**src/rtl/muldiv_ctrl.sv**
```systemverilog
// Multi-cycle multiply/divide sequencer owning the architectural HI/LO registers.
// Optional feature macro: MULDIV_FAST_MUL_EN (single-cycle MULT/MULTU through FIX).
module muldiv_ctrl #(
   parameter int WIDTH = 32
) (
   input  logic             clk,
   input  logic             rst_n,
   input  logic             start,
   input  logic [2:0]       op,
   input  logic [WIDTH-1:0] op1,
   input  logic [WIDTH-1:0] op2,
   input  logic             abort,
   output logic             busy,
   output logic             done,
   output logic [WIDTH-1:0] hi,
   output logic [WIDTH-1:0] lo
);

   // state | meaning
   // IDLE  | waiting for an op; MTHI/MTLO complete here
   // PREP  | magnitudes of operands, accumulator loaded
   // CALC  | one shift-add or restoring-divide step per cycle, WIDTH cycles
   // FIX   | sign correction and HI/LO commit
   typedef enum logic [1:0] {IDLE, PREP, CALC, FIX} state_t;

   localparam int CW = $clog2(WIDTH + 1);

   state_t             state, state_nx;
   logic [2:0]         op_q, op_nx;
   logic [WIDTH-1:0]   a_q, a_nx, b_q, b_nx;
   logic [WIDTH-1:0]   mag_q, mag_nx;
   logic [2*WIDTH-1:0] acc, acc_nx;
   logic [CW-1:0]      cnt, cnt_nx;
   logic [WIDTH-1:0]   hi_nx, lo_nx;
   logic               done_nx;

   logic               is_div, is_sgn, div_zero, neg_res, neg_rem;
   logic [WIDTH-1:0]   a_abs, b_abs;
   logic [WIDTH:0]     mul_sum, rem_sh, diff;
   logic [2*WIDTH:0]   mul_wide;
   logic [2*WIDTH-1:0] mul_step, div_step, prod;
   logic [WIDTH-1:0]   quo_fix, rem_fix;

   assign is_div   = op_q[1];
   assign is_sgn   = ~op_q[0];
   assign div_zero = is_div && (b_q == '0);
   assign neg_res  = is_sgn && (a_q[WIDTH-1] ^ b_q[WIDTH-1]);
   assign neg_rem  = is_sgn && a_q[WIDTH-1];
   assign a_abs    = (is_sgn && a_q[WIDTH-1]) ? -a_q : a_q;
   assign b_abs    = (is_sgn && b_q[WIDTH-1]) ? -b_q : b_q;

   // Shift-add: acc = {partial product, remaining multiplier bits}
   assign mul_sum  = {1'b0, acc[2*WIDTH-1:WIDTH]} + {1'b0, mag_q};
   assign mul_wide = acc[0] ? {mul_sum, acc[WIDTH-1:0]} : {1'b0, acc};
   assign mul_step = mul_wide[2*WIDTH:1];

   // Restoring divide: acc = {remainder, quotient}; rem_sh carries the bit shifted out
   assign rem_sh   = acc[2*WIDTH-1:WIDTH-1];
   assign diff     = rem_sh - {1'b0, mag_q};
   assign div_step = diff[WIDTH] ? {acc[2*WIDTH-2:0], 1'b0}
                                 : {diff[WIDTH-1:0], acc[WIDTH-2:0], 1'b1};

`ifdef MULDIV_FAST_MUL_EN
   assign prod = is_sgn ? ({{WIDTH{a_q[WIDTH-1]}}, a_q} * {{WIDTH{b_q[WIDTH-1]}}, b_q})
                        : ({{WIDTH{1'b0}}, a_q} * {{WIDTH{1'b0}}, b_q});
`else
   assign prod = neg_res ? -acc : acc;
`endif

   assign quo_fix = neg_res ? -acc[WIDTH-1:0] : acc[WIDTH-1:0];
   assign rem_fix = neg_rem ? -acc[2*WIDTH-1:WIDTH] : acc[2*WIDTH-1:WIDTH];

   always_comb begin
      state_nx = state;
      op_nx    = op_q;
      a_nx     = a_q;
      b_nx     = b_q;
      mag_nx   = mag_q;
      acc_nx   = acc;
      cnt_nx   = cnt;
      hi_nx    = hi;
      lo_nx    = lo;
      done_nx  = 1'b0;
      case (state)
         IDLE: begin
            if (start && !abort) begin
               if (op <= 3'd3) begin
                  op_nx = op;
                  a_nx  = op1;
                  b_nx  = op2;
`ifdef MULDIV_FAST_MUL_EN
                  state_nx = op[1] ? PREP : FIX;
`else
                  state_nx = PREP;
`endif
               end else if (op == 3'd4) begin
                  hi_nx   = op1;
                  done_nx = 1'b1;
               end else if (op == 3'd5) begin
                  lo_nx   = op1;
                  done_nx = 1'b1;
               end
            end
         end
         PREP: begin
            mag_nx   = is_div ? b_abs : a_abs;
            acc_nx   = {{WIDTH{1'b0}}, (is_div ? a_abs : b_abs)};
            cnt_nx   = '0;
            state_nx = CALC;
         end
         CALC: begin
            // Divide-by-zero leaves the working registers alone but keeps the normal latency
            if (!div_zero)
               acc_nx = is_div ? div_step : mul_step;
            cnt_nx = cnt + 1'b1;
            if (cnt == CW'(WIDTH - 1))
               state_nx = FIX;
         end
         FIX: begin
            if (!is_div) begin
               hi_nx = prod[2*WIDTH-1:WIDTH];
               lo_nx = prod[WIDTH-1:0];
            end else if (div_zero) begin
               hi_nx = a_q;
               lo_nx = '1;
            end else begin
               hi_nx = rem_fix;
               lo_nx = quo_fix;
            end
            done_nx  = 1'b1;
            state_nx = IDLE;
         end
         default: state_nx = IDLE;
      endcase
      if (abort && state != IDLE) begin
         state_nx = IDLE;
         hi_nx    = hi;
         lo_nx    = lo;
         done_nx  = 1'b0;
      end
   end

   always_ff @(posedge clk or negedge rst_n) begin
      if (!rst_n) begin
         state <= IDLE;
         op_q  <= '0;
         a_q   <= '0;
         b_q   <= '0;
         mag_q <= '0;
         acc   <= '0;
         cnt   <= '0;
         hi    <= '0;
         lo    <= '0;
         done  <= 1'b0;
      end else begin
         state <= state_nx;
         op_q  <= op_nx;
         a_q   <= a_nx;
         b_q   <= b_nx;
         mag_q <= mag_nx;
         acc   <= acc_nx;
         cnt   <= cnt_nx;
         hi    <= hi_nx;
         lo    <= lo_nx;
         done  <= done_nx;
      end
   end

   assign busy = (state != IDLE);

endmodule

```
**config.mk**
```make
export PLATFORM = asap7
export DESIGN_NAME = muldiv_ctrl
export DESIGN_NICKNAME = d
export VERILOG_FILES = /design/src/rtl/muldiv_ctrl.sv
export SDC_FILE = /design/constraint.sdc
export NUM_CORES = 1
export LEC_CHECK = 0
export BUFFER_PORTS_ARGS = -buffer_cell BUFx2_ASAP7_75t_R
export CORE_MARGIN = 0.75
export CORE_UTILIZATION = 56
export CORNER = BC
export CTS_CLUSTER_DIAMETER = 50
export DETAILED_ROUTE_END_ITERATION = 12
export PLACE_DENSITY = 0.77
export SKIP_CTS_REPAIR_TIMING = 1
export SYNTH_ARGS = -nofsm -noshare
export SYNTH_HDL_FRONTEND = slang
export SYNTH_SLANG_ARGS = --single-unit
```
**constraint.sdc**
```tcl
# times in ps, capacitances in fF
create_clock -name clk -period 553 [get_ports clk]
set_input_delay 82.95 -clock clk [delete_from_list [all_inputs] [get_ports clk]]
set_output_delay 82.95 -clock clk [all_outputs]
set_load 1 [all_outputs]
```
==> impl_metrics.toml <==
[hold_path]
hold_path_depth = 2
hold_start = "op2[14]"
hp-class = "in2reg"
hold_end = "b_q[14]"

[setup_path]
regToRegEndpoint = "acc[31]"
slowest_stage = "AND2x2"
worst-path-max-fanout = 50
cp_data_arrival_time_ps = 466
cp-end-kind = "register"
r2r_start = "state[1]"
path_cells = "BUFx3 -> INVx1 -> NAND2x1 -> BUFx3 -> AO21x1 -> AND2x2 -> OR4x1 -> OA21x2 -> OA21x2"
worst-r2r-setup-slack_ps = 136
start_kind = "register"
worstRegToRegCells = 9
crit_type = "reg2reg"
crit_required_ps = 602
worst-path-buf-inv = 3
worst_path_dominant_cell_family = "simple AND/OR/NAND/NOR gates"
max_stage_delay_ps = 81

[final_layout]
area_growth_pct = 5.66
layout-drive-gt1-share_pct = 37.8
final_cells = 2961
fin_nets = 2848
final_util_pct = 59.9
regArea_um2 = 89.1
antenna_cells = 0
final_common_cell = "AO21x1"
multi_input_area_um2 = 218
final_cell_mix = "AO21x1, DFFASRHQNx1, TIEHIx1"
fill_cells = 2977

[cts]
cts_tree = "built"
insertion_delay_ps = 66
cts.sinks = 235
numCtsBuffers = 15
root_buffer = "BUFx8"
clk_pin_slew_ps = 17
cts_max_path_buffers = 3
htreeDepth = 1

[pwr]
p_leak_nw = 209
max-vdd-ir-drop_v = 0.00498
p_total_mw = 5.81
power_density_nw_per_um2 = 16600

[routing]
totalWireLength_mm = 8.77
drc = 0
firstDrtPassIters = 5
initialDrtViolationCount = 839
num_vias = 26200
wire_per_inst_um = 2.96
ant_nets = 0
via_per_inst = 8.86

[timing]
finalMaxSlewViolations = 0
fin_tns_setup_ps = 0
fin_ws_ps = 136
fmax_mhz = 2400
clock_skew_ps = 6.51
worstMarginPinSlew_ps = 297
finalHoldViolCount = 0
rsz0062_at_grt = "false"
fin_crit_sh_pct = 75.4
fin_crit_ps = 417
maxSlewHeadroom_pct = 7.16
setup_viol = 0

[yosys]
synthAdderAreaFrac_pct = 1.79
synth_cell_types = 52
synthArstFlopShare_pct = 100
synth_comb_area_leader = "compound AO/OA/AOI/OAI gates"
synth_ff_type = "DFFASRHQNx1"
ys_seq_elements = 235
yosys.area_share.simple_pct = 21.7
netlist_area_um2 = 330
yosysWarningCount = 1
synth_compound_area_share_pct = 27.3
syn_avg_cell_area_um2 = 0.128
synth-seq-area-share_pct = 27.0
synth_xor_xnor_area_share_pct = 15.1
synthCells = 2576

[die]
core_area_um2 = 583
boundaryPins = 137
die_h_um = 25.8
row_count = 89
design.die.area_um2 = 665
start_util_pct = 56.7
die_w_um = 25.8

[global_route]
grt_pass1_wl_mm = 13.0
grt_pass1_vias = 22700
grt_util_all_layers_pct = 15.3
gr-total-overflow = 0
grt_max_degree = 98

[placement]
dp_cells = 2936
gp_congestion = 0.624
dpl.hpwl_mm = 6.54
port_buffers = 136
place_ws_ps = 163

[status]
status = "completed"

[run]
cap_viol_max_count = 0
==> sequential cells by signal, summed over array words and instances, names as in the netlist <==
signal	count
mag_q	32
cnt	6
done	1
state	2
acc	64
b_q	32
hi	32
a_q	32
op_q	2
lo	32
==> metal layers <==
| metal | share of wire, % | wire [um] | global-route usage (%) | vias to the layer above |
|---|---|---|---|---|
| M1 | - | - | - | 9108 |
| M2 | 31 | 2710 | 33.4 | 14600 |
| M3 | 52 | 4600 | 33.8 | 2288 |
| M4 | 13 | 1180 | 3.64 | 274 |
| M5 | 3.2 | 283 | 2.93 | 2 |
| M6 | 0.011 | 1 | 0 | 0 |
| M7 | 0 | 0 | 0 | - |
==> stage by stage <==
step	hold WS [ps]	cell area (um^2)
after floorplan	37.2	340
after global placement	38.8	342
after detailed placement	39.1	342
after CTS	26.4	349
after global routing	23.2	349
final	28.1	349
==> where the power goes <==
part / switching (mW) / total [mW] / internal, mW
logic: 1.68 / 3.90 / 2.22
clock network: 0.259 / 0.515 / 0.255
registers: 0.539 / 1.39 / 0.856
total: 2.48 / 5.81 / 3.33
==> final cells by class <==
class	count	area share, %
Clock buffer	17	1.37
Clock inverter	8	0.489
Inverter	174	2.19
Multi-Input combinational cell	1955	62.4
Sequential cell	235	25.5
Tap cell	178	1.49
Tie cell	235	2.95
Timing Repair Buffer	159	3.53
==> cell usage after synthesis (70+ instances only) <==
library cell	count	area (um^2)
AO21x1	332	29.0
DFFASRHQNx1	235	89.1
XNOR2x2	214	34.3
BUFx2	193	14.1
INVx1	172	7.52
AND2x2	166	14.5
NOR2x1	166	14.5
OA211x2	129	15.0
NAND2x1	112	9.80
AND3x1	110	9.62
XOR2x2	84	13.5
OA21x2	81	8.27
OR3x1	80	7.00
AOI21x1	70	8.16
==> cell families (layout without fill, tap and decap cells) <==
family	after synthesis	after routing
adder cells (fa/ha/maj)	44	44
other	1	235
AND/OR/NAND/NOR	792	792
buffers and inverters	385	358
XOR/XNOR	310	310
AO/OA/AOI/OAI	809	809
flip-flops	235	235
==> how the worst max path moves through the flow <==
stage                    from  endpoint  cells after the start
floorplan             acc[32]   acc[55]                     13
global placement    mag_q[15]   acc[36]                     10
detailed placement    acc[38]   acc[36]                     10
CTS                 mag_q[15]   acc[36]                     10
global route           b_q[1]   acc[31]                      8
finish               state[1]   acc[31]                      9
No activity file was read; power rests on OpenSTA's default activity.
